$ cat src/rtl/gcd_pkg.sv
`default_nettype none
// ----------------------------------------------------------------------------
// gcd_pkg : shared types and helpers for the gcd_rtl sharing controller
// Rev 1.0 : initial release
// ----------------------------------------------------------------------------
package gcd_pkg;

  localparam int DEFAULT_NBITS = 16;

  typedef enum logic [1:0] {
    IDLE   = 2'd0,
    LAUNCH = 2'd1,
    WAIT   = 2'd2,
    RESP   = 2'd3
  } ctrl_state_t;

  // A single requester still needs a one-bit id field.
  function automatic int id_width(input int n);
    return (n <= 2) ? 1 : $clog2(n);
  endfunction

endpackage
`default_nettype wire

$ cat src/rtl/rr_arbiter.sv
`default_nettype none
// ----------------------------------------------------------------------------
// rr_arbiter : combinational round-robin pick, scanning upward from ptr
// Rev 1.0 : initial release
// ----------------------------------------------------------------------------
module rr_arbiter
  import gcd_pkg::*;
#(
  parameter int NReq = 4
) (
  input  logic [NReq-1:0]           req,
  input  logic [id_width(NReq)-1:0] ptr,
  output logic [NReq-1:0]           grant,
  output logic [id_width(NReq)-1:0] grant_idx,
  output logic                      any
);

  localparam int IdW = id_width(NReq);

  always_comb begin
    grant     = '0;
    grant_idx = '0;
    any       = 1'b0;
    for (int k = 0; k < NReq; k++) begin
      if (!any && req[(int'(ptr) + k) % NReq]) begin
        any                               = 1'b1;
        grant[(int'(ptr) + k) % NReq]     = 1'b1;
        grant_idx                         = IdW'((int'(ptr) + k) % NReq);
      end
    end
  end

endmodule
`default_nettype wire

$ cat src/rtl/gcd_arbiter.sv
`default_nettype none
// ----------------------------------------------------------------------------
// gcd_arbiter : shares one gcd_rtl core between NReq requesters, with watchdog
// Rev 1.0 : initial release
// ----------------------------------------------------------------------------
module gcd_arbiter
  import gcd_pkg::*;
#(
  parameter int NBits         = DEFAULT_NBITS,
  parameter int NReq          = 4,
  parameter int TimeoutCycles = 1024
) (
  input  logic                      clk,
  input  logic                      rst,
  input  logic [NReq-1:0]           req_valid,
  output logic [NReq-1:0]           req_ready,
  input  logic [NReq*NBits-1:0]     req_x,
  input  logic [NReq*NBits-1:0]     req_y,
  output logic                      res_valid,
  output logic [id_width(NReq)-1:0] res_id,
  output logic [NBits-1:0]          res_data,
  output logic                      res_err,
  output logic                      busy,
  output logic                      err_sticky,
  output logic [NBits-1:0]          gcd_xi,
  output logic [NBits-1:0]          gcd_yi,
  output logic                      gcd_start,
  input  logic [NBits-1:0]          gcd_xo,
  input  logic                      gcd_rdy
);

  localparam int IdW    = id_width(NReq);
  localparam int TimerW = $clog2(TimeoutCycles) + 1;

  localparam logic [1:0] S_IDLE   = IDLE;
  localparam logic [1:0] S_LAUNCH = LAUNCH;
  localparam logic [1:0] S_WAIT   = WAIT;
  localparam logic [1:0] S_RESP   = RESP;

  localparam logic [TimerW-1:0] TimerLast = TimerW'(TimeoutCycles - 1);
  localparam logic [IdW-1:0]    LastId    = IdW'(NReq - 1);

  logic [1:0]        r_state;
  logic [IdW-1:0]    r_rr_ptr;
  logic [IdW-1:0]    r_id;
  logic [TimerW-1:0] r_timer;
  logic [NBits-1:0]  r_x;
  logic [NBits-1:0]  r_y;
  logic [NBits-1:0]  r_res_data;
  logic [IdW-1:0]    r_res_id;
  logic              r_res_err;
  logic              r_err_sticky;

  logic [NReq-1:0]   w_grant;
  logic [IdW-1:0]    w_grant_idx;
  logic              w_any;
  logic              w_accept;
  logic              w_rdy_take;
  logic              w_timeout;

  rr_arbiter #(
    .NReq (NReq)
  ) u_rr_arbiter (
    .req       (req_valid),
    .ptr       (r_rr_ptr),
    .grant     (w_grant),
    .grant_idx (w_grant_idx),
    .any       (w_any)
  );

  assign w_accept   = (r_state == S_IDLE) && w_any;
  // timer==0 marks the first WAIT cycle, where a leftover rdy must be ignored
  assign w_rdy_take = (r_state == S_WAIT) && (r_timer != '0) && gcd_rdy;
  assign w_timeout  = (r_state == S_WAIT) && !w_rdy_take && (r_timer == TimerLast);

  assign req_ready  = (r_state == S_IDLE) ? w_grant : '0;
  assign gcd_start  = (r_state == S_LAUNCH);
  assign res_valid  = (r_state == S_RESP);
  assign busy       = (r_state != S_IDLE);
  assign gcd_xi     = r_x;
  assign gcd_yi     = r_y;
  assign res_data   = r_res_data;
  assign res_id     = r_res_id;
  assign res_err    = r_res_err;
  assign err_sticky = r_err_sticky;

  always_ff @(posedge clk or negedge rst) begin
    if (!rst) begin
      r_state      <= S_IDLE;
      r_rr_ptr     <= '0;
      r_id         <= '0;
      r_timer      <= '0;
      r_x          <= '0;
      r_y          <= '0;
      r_res_data   <= '0;
      r_res_id     <= '0;
      r_res_err    <= 1'b0;
      r_err_sticky <= 1'b0;
    end else begin
      case (r_state)
        S_IDLE: begin
          if (w_accept) begin
            r_x     <= req_x[int'(w_grant_idx)*NBits +: NBits];
            r_y     <= req_y[int'(w_grant_idx)*NBits +: NBits];
            r_id    <= w_grant_idx;
            r_state <= S_LAUNCH;
          end
        end
        S_LAUNCH: begin
          r_timer <= '0;
          r_state <= S_WAIT;
        end
        S_WAIT: begin
          r_timer <= r_timer + 1'b1;
          if (w_rdy_take) begin
            r_res_data <= gcd_xo;
            r_res_err  <= 1'b0;
            r_res_id   <= r_id;
            r_state    <= S_RESP;
          end else if (w_timeout) begin
            r_res_data   <= '0;
            r_res_err    <= 1'b1;
            r_res_id     <= r_id;
            r_err_sticky <= 1'b1;
            r_state      <= S_RESP;
          end
        end
        S_RESP: begin
          r_rr_ptr <= (r_id == LastId) ? '0 : r_id + 1'b1;
          r_state  <= S_IDLE;
        end
        default: r_state <= S_IDLE;
      endcase
    end
  end

endmodule
`default_nettype wire
$ cat config.mk
export PLATFORM = ihp-sg13g2
export DESIGN_NAME = gcd_arbiter
export DESIGN_NICKNAME = d
export VERILOG_FILES = /design/src/rtl/gcd_pkg.sv /design/src/rtl/rr_arbiter.sv /design/src/rtl/gcd_arbiter.sv
export SDC_FILE = /design/constraint.sdc
export NUM_CORES = 1
export LEC_CHECK = 0
export ABC_AREA = 1
export BUFFER_PORTS_ARGS = -buffer_cell sg13g2_buf_2
export CAP_MARGIN = 20
export CORE_UTILIZATION = 26
export CTS_CLUSTER_DIAMETER = 60
export DETAILED_ROUTE_END_ITERATION = 10
export PLACE_DENSITY_LB_ADDON = 0.2
export SKIP_CTS_REPAIR_TIMING = 1
export SLEW_MARGIN = 10
export SYNTH_ARGS = -nofsm -noshare
export SYNTH_HDL_FRONTEND = slang
export SYNTH_SLANG_ARGS = --single-unit
$ cat constraint.sdc
create_clock -name clk -period 3.5 [get_ports clk]
set_input_delay 0.35 -clock clk [delete_from_list [all_inputs] [get_ports clk]]
set_output_delay 0.35 -clock clk [all_outputs]
set_load 0.03 [all_outputs]
==> Word level (Yosys, flattened, before mapping) <==
Cells that the tools add are included.
{ "word_totals": {"ff_bits": 69, "in_bits": 151, "output_inout_bits": 59, "wordCells": 111} }
{ "op_classes": {"addsub": 5, "n_lt_le_gt_ge": 8, "n_eq_ne": 7, "n_shift": 2, "muxes": 44, "bitwise_logic": 7, "reduce_logical": 28} }
{ "ops": {"columns": ["cell", "count"], "rows": [
  ["64-bit by 7-bit variable part select with 16-bit output", 2],
  ["16-bit two-way mux", 2],
  ["11-bit one-hot mux with 2 select lines", 1],
  ["2-bit two-way mux", 10],
  ["4-bit two-way mux", 5],
  ["1-bit two-way mux", 17],
  ["1-bit logical AND", 12],
  ["3-bit by 4-bit less-than comparator with 1-bit output, second input constant", 3],
  ["4-bit OR", 3],
  ["11-bit by 1-bit adder with 11-bit output, second input constant", 1],
  ["11-bit by 10-bit equality test with 1-bit output, second input constant", 1],
  ["11-bit nonzero test", 1],
  ["3-bit by 1-bit >= comparator with 1-bit output, second input constant", 3],
  ["1-bit binary-select mux with 2-bit select", 4],
  ["1-bit demux with 2-bit select", 4],
  ["2-bit one-hot mux with 4 select lines", 1],
  ["2-bit equality test, second input constant", 3],
  ["2-bit AND reduction", 3],
  ["2-bit nonzero test", 3],
  ["2-bit OR reduction", 3],
  ["2-bit by 1-bit adder with 2-bit output, second input constant", 2],
  ["2-bit adder, second input constant", 2],
  ["1-bit zero test", 4],
  ["1-bit bitwise AND, first input constant", 3],
  ["8 further kinds", 8]
]} }

==> Depth between registers and ports, before layout <==
Gate-level depths: netlist of the first run.
{ "logic_depth": {"depth_word": 17, "depth_mapped": 17, "mapped_depth_nobuf": 14} }

==> By module <==
A second synthesis of the first run with hierarchy kept.
{ "hier_totals": {"cells_unflattened": 559, "hier_area_um2": 7899.9} }
{ "by_module_without_submodules": {"columns": ["module", "instances", "cells_per_inst", "area_per_inst_um2", "seq_area_each_um2"], "rows": [
  ["gcd_arbiter", 1, 469, 7018.1, 3380.2],
  ["rr_arbiter", 1, 90, 881.8, 0.0]
]} }

==> Worst setup path after synthesis of the first run <==
OpenSTA, ideal clock, no wires.
{ "synth_timing": {"path_type": "input port to output port", "startpoint": "input req_valid[2]", "endpoint": "output req_ready[1]", "t_arrival_ns": 1.440, "required_time_ns": 3.150, "path_slack_ns": 1.710, "cell_stages": 11, "path_buffers": 2, "path_cell_list": "inv_1 -> nand2_1 -> nand2_2 -> nand2_1 -> nor3_2 -> nand2_1 -> buf_2 -> buf_2 -> o21ai_1 -> nor2_1 -> nor3_1"} }
{ "synth_between": {"elab_chain_cells": 13, "word_cells_on_any_way": 28, "classes_between": "mux: 19; bitwise: 3; reduce/logical: 6"} }
{ "synth_rtl": {"columns": ["element", "line_no", "text"], "rows": [
  ["start: declaration", "gcd_arbiter.sv:15", "input logic [NReq-1:0] req_valid,"],
  ["1-bit binary-select mux with 2-bit select", "rr_arbiter.sv:25", "if (!any && req[(int'(ptr) + k) % NReq]) begin"],
  ["1-bit two-way mux (not written as such)", "rr_arbiter.sv:25", null],
  ["1-bit two-way mux", "rr_arbiter.sv:25", null],
  ["1-bit zero test", "rr_arbiter.sv:25", null],
  ["1-bit logical AND", "rr_arbiter.sv:25", null],
  ["1-bit two-way mux", "rr_arbiter.sv:25", null],
  ["1-bit zero test", "rr_arbiter.sv:25", null],
  ["1-bit logical AND", "rr_arbiter.sv:25", null],
  ["1-bit two-way mux", "rr_arbiter.sv:25", null],
  ["1-bit zero test", "rr_arbiter.sv:25", null],
  ["1-bit logical AND", "rr_arbiter.sv:25", null],
  ["4-bit two-way mux (*)", "rr_arbiter.sv:25", null],
  ["4-bit two-way mux (*)", "gcd_arbiter.sv:76", "assign req_ready = (r_state == S_IDLE) ? w_grant : '0;"],
  ["end: declaration", "gcd_arbiter.sv:16", "output logic [NReq-1:0] req_ready,"]
]} }
Mark *: on every way between the ends. The rest lies on a longest branch, timed or not. The select of a mux whose other input is x is not followed.

==> Final worst setup path of the first run <==
{ "layout_timing": {"startpoint": "register r_rr_ptr[0]", "endpoint": "output req_ready[1]"} }
{ "layout_between": {"elab_chain_cells": 14, "word_cells_on_any_way": 57, "classes_between": "add/sub: 3; order compare: 8; mux: 27; bitwise: 6; reduce/logical: 13"} }
{ "layout_rtl": {"columns": ["element", "line_no", "text"], "rows": [
  ["start: declaration", "gcd_arbiter.sv:44", "logic [IdW-1:0] r_rr_ptr;"],
  ["start signal: assignment", "gcd_arbiter.sv:129", "r_rr_ptr <= (r_id == LastId) ? '0 : r_id + 1'b1;"],
  ["2-bit by 1-bit adder with 2-bit output", "rr_arbiter.sv:25, rr_arbiter.sv:27", null],
  ["2-bit OR reduction (no line)", null, null],
  ["1-bit bitwise AND (no line)", null, null],
  ["3-bit by 4-bit less-than comparator with 1-bit output (not written as such) / 3-bit by 1-bit >= comparator with 1-bit output (equally long branches)", "rr_arbiter.sv:27", "grant[(int'(ptr) + k) % NReq] = 1'b1;"],
  ["1-bit logical AND (not written as such)", "rr_arbiter.sv:27", null],
  ["1-bit two-way mux (not written as such)", "rr_arbiter.sv:27", null],
  ["1-bit demux with 2-bit select", "rr_arbiter.sv:27", null],
  ["4-bit OR (no line)", null, null],
  ["4-bit two-way mux", "rr_arbiter.sv:25", null],
  ["4-bit OR (no line)", null, null],
  ["4-bit two-way mux", "rr_arbiter.sv:25", null],
  ["4-bit OR (no line)", null, null],
  ["4-bit two-way mux (*)", "rr_arbiter.sv:25", null],
  ["4-bit two-way mux (*)", "gcd_arbiter.sv:76", null]
]} }
Marks and branches as above.

==> flow_summary.yaml, run 1 <==
outcome:
  status: "finished, violations left"
  violations: "max-fanout violations"
sta:
  hold_viol: 0
  period_share_pct: 63.2
  worst_slack_ps: 1290
  grt_setup_unrepaired: "false"
  slew_viol_final: 0
  setup_violations: 0
  hold_ws_ps: 221
  drv_fanout: 1
  slew-limit-headroom_pct: 89.8
  max_freq_mhz: 452
  worst_pin_slew_ps: 256
  fin_worst_skew_ps: 2.65
  tns_ps: 0
  period_needed_ps: 2210
logic_synthesis:
  ys_ff_latch: 69
  synth.area.top_cells: "dfrbpq_1 (41%), nand3_1 (11%), nand2_1 (9.6%)"
  yosysMostFrequentCell: "nand2_1"
  synth_area_per_cell_um2: 13.6
  ys.flop_type: "dfrbpq_1"
  synth_warnings: 1
  synthCells: 602
  syn_nets: 753
  yosysSeqAreaShare_pct: 41.4
  yosysTopAreaCellShare_pct: 41.4
  yosysTopAreaCell: "dfrbpq_1"
  synth_top_cells_by_count: "nand2_1 (108), nand3_1 (99), nand2b_1 (80), dfrbpq_1 (69), inv_1 (66)"
  syn_area_um2: 8170
  ys_types: 29
finish:
  nets: 1003
  drive_above_1_share_pct: 31.5
  antenna_cells: 0
  final_util_pct: 35.0
  area_delta_synth_final_pct: 31.3
clock_network:
  clock_sinks: 69
  cts.clk_slew.worst_paths_ps: 30
  clk_path_buf_depth: 2
  numCtsBuffers: 17
  cts_tree: "built"
  cts_root_buffer: "buf_8"
  clock_latency_ps: 290
  htreeDepth: 4
grt:
  grt_pass1_vias: 5015
  grt_max_degree: 17
  antenna_found_initial: 0
  grt_pass1_wl_um: 34100
  grt_usage_pct: 6.72
  overflow: 0
pwr:
  p_per_area_nw_per_um2: 455
  vdd_drop_max_v: 0.00838
  p_leak_nw: 1300
  total_power_mw: 4.88
placement:
  dp_slack_ps: 1380
  dpl.hpwl_um: 18800
  gp_congestion: 0.596
  portBuffers: 209
floorplanning:
  dieHeight_um: 212
  row_count: 46
  die_width_um: 212
  coreArea_um2: 30700
  dieArea_um2: 45100
  start_util_pct: 26.6
  io_pins: 210
  tapCellCount: 0
min_path:
  whs_path_depth: 3
  hp-class: "in2reg"
worst_setup_path:
  cp_slowest_cell: "dfrbpq_1"
  cp-start-kind: "flop"
  arrival_ps: 1860
  worst-path-buf-inv: 4
  crit_path_cell_trace: "inv_4 -> buf_1 -> nand2_1 -> nand2_2 -> nand2_1 -> nor3_2 -> nand2_1 -> buf_1 -> o21ai_1 -> nor2_1 -> nor3_1 -> buf_2"
  crit_type: "reg2out"
  path_delay_family: "simple AND/OR/NAND/NOR gates"
  slowest_delay_ps: 240
  endpoint_kind: "primary output"
  cpMostUsedCell: "nand2_1"
  crit_path_max_fanout: 8
  worstRegToRegCells: 16
  crit_required_ps: 3150
  cp_num_cells: 12
drt:
  drc: 0
  ant_nets: 0
  drt_wl_total_um: 22300
  vias: 4414
  avgViaCountPerCell: 5.13
  drtIter0Drc: 172
  wl_per_cell_um: 25.9
  firstDrtPassIters: 4
flow_run:
  max_cap_violations: 0
## cells in the final DEF, fill, tap and decap left out, types with 9 or more instances in the layout
cell and count:
nand3b_1 18, buf_2 209, nand3_1 99, buf_1 53, nand2_1 108, buf_16 16
o21ai_1 27, nand2b_1 80, dfrbpq_1 69, a21oi_1 16, nand2_2 22, nor2_1 30
inv_1 77, nand2b_2 9
## flip-flops by register name (all words and copies together), names as in the netlist
| signal | cells |
|---|---|
| gcd_xi | 16 |
| r_state | 2 |
| res_err | 1 |
| r_timer | 11 |
| res_data | 16 |
| gcd_yi | 16 |
| r_rr_ptr | 2 |
| res_id | 2 |
| err_sticky | 1 |
| r_id | 2 |
## path summary, 6_finish.rpt
path | start | endpoint | slack, ps
max | r_rr_ptr[0]$_DFFE_PN0P_ | req_ready[1] | 1290
min | gcd_xo[6] | res_data[6]$_DFFE_PN0P_ | 220
max reg2reg | r_rr_ptr[0]$_DFFE_PN0P_ | gcd_xi[12]$_DFFE_PN0P_ | 1420
min reg2reg | err_sticky$_DFFE_PN0P_ | err_sticky$_DFFE_PN0P_ | 280
max in group asynchronous | rst | gcd_yi[0]$_DFFE_PN0P_ | 2510
min in group asynchronous | rst | res_data[9]$_DFFE_PN0P_ | 290
## per-layer routing
layer,wire length [um],part of all wire (%),global-route usage [%]
Metal2,11200,50,15.0
Metal3,11000,49,12.1
Metal4,119,0.53,0
Metal5,0,0,0
## worst min-delay path: cells and delay by family
family / cells / cell delay, ps
buf+inv: 1 / 60
compound gates: 1 / 40
simple gates: 1 / 40
## metrics by stage
step / cells / instance area, um2
finish: 861 / 10700
global placement: 833 / 9930
CTS: 861 / 10700
global route: 861 / 10700
floorplan: 602 / 8170
detailed placement: 833 / 9930
## area by class of cell
type,count,area [um2]
fillers,2109,20000
inverters,74,428
repair buffers,262,2280
clock inverters,11,59.9
multi-input cells,428,3840
clock buffers,17,749
flip-flops and latches,69,3380
## power by group
part | internal, mW | switching (mW)
Sequential | 1.56 | 0.118
Clock | 0.692 | 0.289
Combinational | 0.797 | 1.42
Total | 3.05 | 1.83
## kinds of logic after synthesis
kind of cell | share of synthesized area (%)
simple gates | 41.3
buf+inv | 11.7
flops | 41.4
compound gates | 5.11
xor+xnor | 0.533
Power figures use the tool's default switching activity.
==> run 2: changes to the inputs <==
- ABC_AREA: 1 -> 0
- clock period: 3.5 -> 1.8 ns (I/O delays scaled with it)
==> run 2 against run 1 <==
Compared with the run above:
- area after synthesis is 14% higher
- combinational power is 60% higher
- first-iteration DRC count is 78% higher
- the run still ends with max-fanout violations unresolved
- critical endpoint is now gcd_xi[4]$_DFFE_PN0P_
- clock skew is 5.0 ps higher
==> flow_summary.yaml, run 2 <==
drt:
  ant_nets: 0
  drtIter0Drc: 306
  wirelength_metal2_um: 15700
  drc: 0
  top_layer_used: "Metal4"
  firstDrtPassIters: 4
  metal3_length_um: 14000
  dr_wl_metal4_um: 1310
  vias: 5857
  drt_wl_total_um: 31000
  wl_per_cell_um: 34.1
  avgViaCountPerCell: 6.44
logic_synthesis:
  syn_area_um2: 9300
  synthCells: 648
  synth_area_per_cell_um2: 14.4
  synth_top_cells_by_count: "nand4_1 (115), dfrbpq_1 (69), nand3_1 (58), nand2_1 (51), o21ai_1 (51)"
  synth_comb_area_leader: "simple AND/OR/NAND/NOR gates"
  synth_xor_area_share_pct: 0.624
  ys.flop_type: "dfrbpq_1"
  yosysTopAreaCell: "dfrbpq_1"
  synth_warnings: 1
  ys_types: 32
  yosysMostFrequentCell: "nand4_1"
  yosysTopAreaCellShare_pct: 36.3
  ys_ff_latch: 69
  synth.area.top_cells: "dfrbpq_1 (36%), nand4_1 (13%), nand3_1 (5.7%)"
  syn_nets: 799
  yosys.area_share.simple_pct: 37.9
  synth_mux_area_share_pct: 0.585
  yosysSeqAreaShare_pct: 36.3
  synth-compound-area-share_pct: 14.1
sta:
  max_freq_mhz: 617
  slew-limit-headroom_pct: 83.2
  tns_ps: 0
  worst_pin_slew_ps: 422
  hold_ws_ps: 96.8
  hold_viol: 0
  setup_violations: 0
  period_share_pct: 90.1
  grt_setup_unrepaired: "false"
  fin_worst_skew_ps: 7.68
  slew_viol_final: 0
  period_needed_ps: 1620
  drv_fanout: 1
grt:
  grt_pass1_wl_um: 44900
  antenna_found_initial: 0
  grt_max_degree: 17
  grt_usage_pct: 8.07
  grt_pass1_vias: 6084
  overflow: 0
clock_network:
  cts_root_buffer: "buf_8"
  clk_path_buf_depth: 2
  cts_tree: "built"
  cts.clk_slew.worst_paths_ps: 30
  htreeDepth: 4
  clock_sinks: 69
  clock_latency_ps: 300
  numCtsBuffers: 17
finish:
  nFillCells: 2358
  final_cell_mix: "buf_2 (220), nand4_1 (115), buf_1 (95)"
  nets: 1052
  multi_input_area_um2: 4960
  final_common_cell: "buf_2"
  seq_area_um2: 3380
  drive_above_1_share_pct: 27.0
  area_delta_synth_final_pct: 28.4
  antenna_cells: 0
worst_setup_path:
  timing.rr.start: "r_rr_ptr[0]$_DFFE_PN0P_"
  reg2reg_to: "gcd_xi[4]$_DFFE_PN0P_"
  cp-start-kind: "flop"
  worstRegToRegCells: 7
  r2r_slack_ps: 180
  endpoint_kind: "flop"
  crit_required_ps: 1980
  arrival_ps: 1800
  crit_path_max_fanout: 8
  crit_type: "reg2reg"
min_path:
  whs_path_depth: 3
  hold_start: "req_x[15]"
  hp-class: "in2reg"
  min_to: "gcd_xi[15]$_DFFE_PN0P_"
floorplanning:
  tapCellCount: 0
  start_util_pct: 26.6
  row_count: 49
  die_width_um: 224
  dieHeight_um: 224
  dieArea_um2: 50300
  io_pins: 210
  coreArea_um2: 34900
pwr:
  p_leak_nw: 1490
  vdd_drop_max_v: 0.00914
  p_per_area_nw_per_um2: 732
flow_run:
  max_cap_violations: 0
outcome:
  status: "finished, violations left"
  violations: "max-fanout violations"
placement:
  portBuffers: 209
  gp_congestion: 0.595
  dpl.hpwl_um: 25500
## run 2: cell types whose count changed after synthesis, moves of 24 or more
cell	previous run	this run
inv_1	66	11
buf_2	5	32
nand3_1	99	58
o21ai_1	27	51
nand2b_1	80	2
a21o_1	1	37
buf_1	6	37
nand2_1	108	51
nor2b_1	0	36
nand4_1	2	115
## run 2: logic make-up (layout without fill, tap and decap cells)
kind of cell    after synthesis  count (layout)
compound gates              119             119
xor+xnor                      4               4
buf+inv                      96             358
flops                        69              69
mux                           3               3
simple gates                357             357
## run 2: per-stage QoR
step	power, mW	cells	worst slack (ps)	instance area [um2]	utilization, %
finish	8.74	910	179	11900	34.2
global placement	6.85	882	234	11100	31.9
floorplan	5.64	648	466	9300	-
detailed placement	6.85	882	154	11100	31.9
global route	9.24	910	92.2	11900	34.2
CTS	8.81	910	215	11900	34.2
## run 2: worst max-delay path by stage
stage | slack, ps | startpoint | endpoint | cells after the start
after floorplan | 470 | r_timer[0]$_DFFE_PN0P_ | res_data[10]$_DFFE_PN0P_ | 10
after global placement | 230 | req_valid[1] | gcd_yi[6]$_DFFE_PN0P_ | 9
after detailed placement | 150 | req_valid[1] | gcd_yi[13]$_DFFE_PN0P_ | 7
after CTS | 220 | r_rr_ptr[0]$_DFFE_PN0P_ | gcd_yi[14]$_DFFE_PN0P_ | 7
after global routing | 90 | r_rr_ptr[0]$_DFFE_PN0P_ | gcd_xi[3]$_DFFE_PN0P_ | 7
final | 180 | r_rr_ptr[0]$_DFFE_PN0P_ | gcd_xi[4]$_DFFE_PN0P_ | 7
## run 2: area by class of cell
| class | count | area share [%] |
|---|---|---|
| multi-input combinational | 483 | 41.5 |
| sequential | 69 | 28.3 |
| timing repair buffer | 318 | 22.9 |
| clock buffer | 17 | 6.27 |
| inverter | 12 | 0.562 |
| clock inverter | 11 | 0.501 |
## run 2: layer usage
metal   up-vias  global-route usage (%)
Metal1     2979                       -
Metal2     2723                    19.7
Metal3      155                    13.0
Metal4        0                   0.321
Metal5        -                       0
## run 2: report_power, final
part           total, mW  internal [mW]  switching, mW
logic               3.55           1.28           2.27
clock network       1.93           1.35          0.578
registers           3.27           2.99          0.281
## run 2: worst max-delay path: stages (launching register included)
cell and delay (ps):
dfrbpq_1 250, inv_1 150, a221oi_1 370, or2_1 280, buf_8 130, buf_2 120, nand4_1 130, nand4_1 70
==> run 3: changes to the inputs <==
- ABC_AREA: 0 -> 1
==> run 3 against run 2 <==
Compared with the run above:
- the run still ends with max-fanout violations unresolved
- register-to-register slack got worse by 30 ps
- critical path depth rose by 5
- clock power barely moved
- combinational power rose by 31%
- final cell count fell by 2.4%
- first-iteration DRC count fell by 52%
- wire length fell by 28%
- largest cell class unchanged
==> flow_summary.yaml, run 3 (synthesis gave the netlist of run 1 again) <==
min_path:
  hold_start: "gcd_xo[11]"
  hp-class: "in2reg"
  min_to: "res_data[11]$_DFFE_PN0P_"
  whs_path_depth: 3
finish:
  drive_above_1_share_pct: 33.7
  antenna_cells: 0
  final_cell_mix: "buf_2 (222), nand2_1 (103), nand3_1 (99)"
  area_delta_synth_final_pct: 35.4
  final_common_cell: "buf_2"
  nets: 1030
  final_util_pct: 36.0
worst_setup_path:
  reg2reg_to: "gcd_xi[12]$_DFFE_PN0P_"
  crit_required_ps: 1620
  endpoint_kind: "primary output"
  cp-start-kind: "flop"
  cp_num_cells: 12
  crit_type: "reg2out"
  slowest_delay_ps: 240
  cpMostUsedCell: "nand2_2"
  cp_slowest_cell: "dfrbpq_2"
  timing.rr.start: "r_rr_ptr[0]$_DFFE_PN0P_"
  path_delay_family: "simple AND/OR/NAND/NOR gates"
  arrival_ps: 1490
  crit_path_max_fanout: 8
  worst-path-buf-inv: 3
  crit_path_cell_trace: "inv_4 -> nand2_1 -> nand2_2 -> nand2_2 -> nand2_2 -> nor3_2 -> nand2_2 -> buf_4 -> o21ai_1 -> nand2_1 -> a21oi_1 -> buf_2"
  worstRegToRegCells: 15
  r2r_slack_ps: 150
pwr:
  intPower_mw: 6.21
  p_leak_nw: 1290
  p_per_area_nw_per_um2: 888
  p_sw_mw: 3.61
  vdd_drop_max_v: 0.0111
  switching_share_pct: 36.7
  pwr-share-clk_pct: 19.3
  p_seq_share_pct: 33.4
  total_power_mw: 9.82
  p_comb_share_pct: 47.3
placement:
  gp_congestion: 0.591
  dp_slack_ps: 14.8
  dpl.hpwl_um: 18800
  portBuffers: 209
grt:
  grtUsagemetal4_pct: 0
  grt_max_degree: 17
  overflow: 0
  grt_busiest_layer: "Metal2"
  grt_pass1_wl_um: 33800
  grt_usage_pct: 6.73
  use_metal3_pct: 12.1
  gr-usage-metal2_pct: 15.0
  grt_pass1_vias: 5014
  antenna_found_initial: 0
sta:
  slew-limit-headroom_pct: 88.1
  worst_slack_ps: 127
  period_needed_ps: 1670
  slew_viol_final: 0
  worst_pin_slew_ps: 299
  max_freq_mhz: 598
  hold_ws_ps: 47.9
  setup_violations: 0
  drv_fanout: 1
  fin_worst_skew_ps: 1.91
  hold_viol: 0
  period_share_pct: 92.9
drt:
  dr_wl_metal4_um: 95
  wl_per_cell_um: 25.3
  drc: 0
  avgViaCountPerCell: 5.03
  ant_nets: 0
  drtIter0Drc: 146
  wirelength_metal2_um: 11500
  drt_wl_total_um: 22500
  firstDrtPassIters: 4
  metal3_length_um: 10900
  vias: 4464
clock_network:
  clock_sinks: 69
  htreeDepth: 4
  cts.clk_slew.worst_paths_ps: 30
  clock_latency_ps: 290
  cts_root_buffer: "buf_8"
  cts_tree: "built"
  numCtsBuffers: 17
  clk_path_buf_depth: 2
flow_run:
  max_cap_violations: 0
floorplanning:
  tapCellCount: 0
  io_pins: 210
  row_count: 46
  die_width_um: 212
  start_util_pct: 26.6
  coreArea_um2: 30700
  dieArea_um2: 45100
  dieHeight_um: 212
outcome:
  violations: "max-fanout violations"
  status: "finished, violations left"
[run 3: changes by cell type in the layout (fill, tap and decap cells not counted), moves of 35 or more]
cell | previous run | this run
nand4_1 | 115 | 2
nand2b_1 | 2 | 80
inv_1 | 22 | 77
nand2_1 | 51 | 103
nand3_1 | 58 | 99
a21o_1 | 37 | 1
nor2b_1 | 36 | 0
buf_1 | 95 | 60
[run 3: cell type report]
type / count / area, um2
clock buffers: 17 / 749
clock inverters: 11 / 59.9
fillers: 2067 / 19700
inverters: 74 / 428
multi-input cells: 428 / 3870
flip-flops and latches: 69 / 3380
repair buffers: 289 / 2580
[run 3: power by group through the flow]
stage | clock network, mW | registers [mW] | logic [mW]
finish | 1.90 | 3.28 | 4.65
global route | 2.02 | 3.34 | 5.23
detailed placement | 0 | 3.30 | 4.59
CTS | 1.95 | 3.29 | 4.59
floorplan | 0 | 3.73 | 3.02
global placement | 0 | 3.29 | 4.59
[run 3: worst max path at each step]
stage | startpoint | to | slack (ps)
detailed placement | r_rr_ptr[0]$_DFFE_PN0P_ | gcd_xi[3]$_DFFE_PN0P_ | 10
finish | r_rr_ptr[0]$_DFFE_PN0P_ | req_ready[3] | 130
CTS | r_rr_ptr[0]$_DFFE_PN0P_ | req_ready[1] | -120
global placement | r_rr_ptr[0]$_DFFE_PN0P_ | gcd_xi[5]$_DFFE_PN0P_ | 20
floorplan | r_rr_ptr[0]$_DFFE_PN0P_ | req_ready[1] | 220
global route | r_rr_ptr[0]$_DFFE_PN0P_ | gcd_xi[12]$_DFFE_PN0P_ | -20
[run 3: metal layers]
metal / vias up / part of all wire (%)
Metal1: 2525 / -
Metal3: 27 / 49
Metal5: - / 0
Metal4: 0 / 0.42
Metal2: 1912 / 51
[run 3: stage by stage]
step	std cells	setup TNS (ps)	instance area (um2)
finish	888	0	11100
global route	888	-27.4	11100
CTS	877	-230	10900
detailed placement	849	0	10100
global placement	849	0	10100
floorplan	602	0	8170
[run 3: worst reg2reg max path, stage by stage, from the launching register on]
cell      delay (ps)
dfrbpq_2         240
buf_2            110
nand2_2           60
nand2_1           60
inv_1             60
a21oi_2          110
nand2_2          100
nand2_2           60
nand2_2           90
nand2_2           70
buf_8            100
buf_4            110
buf_2            120
nor2_1            50
nand3b_1         140
nand3_1           50
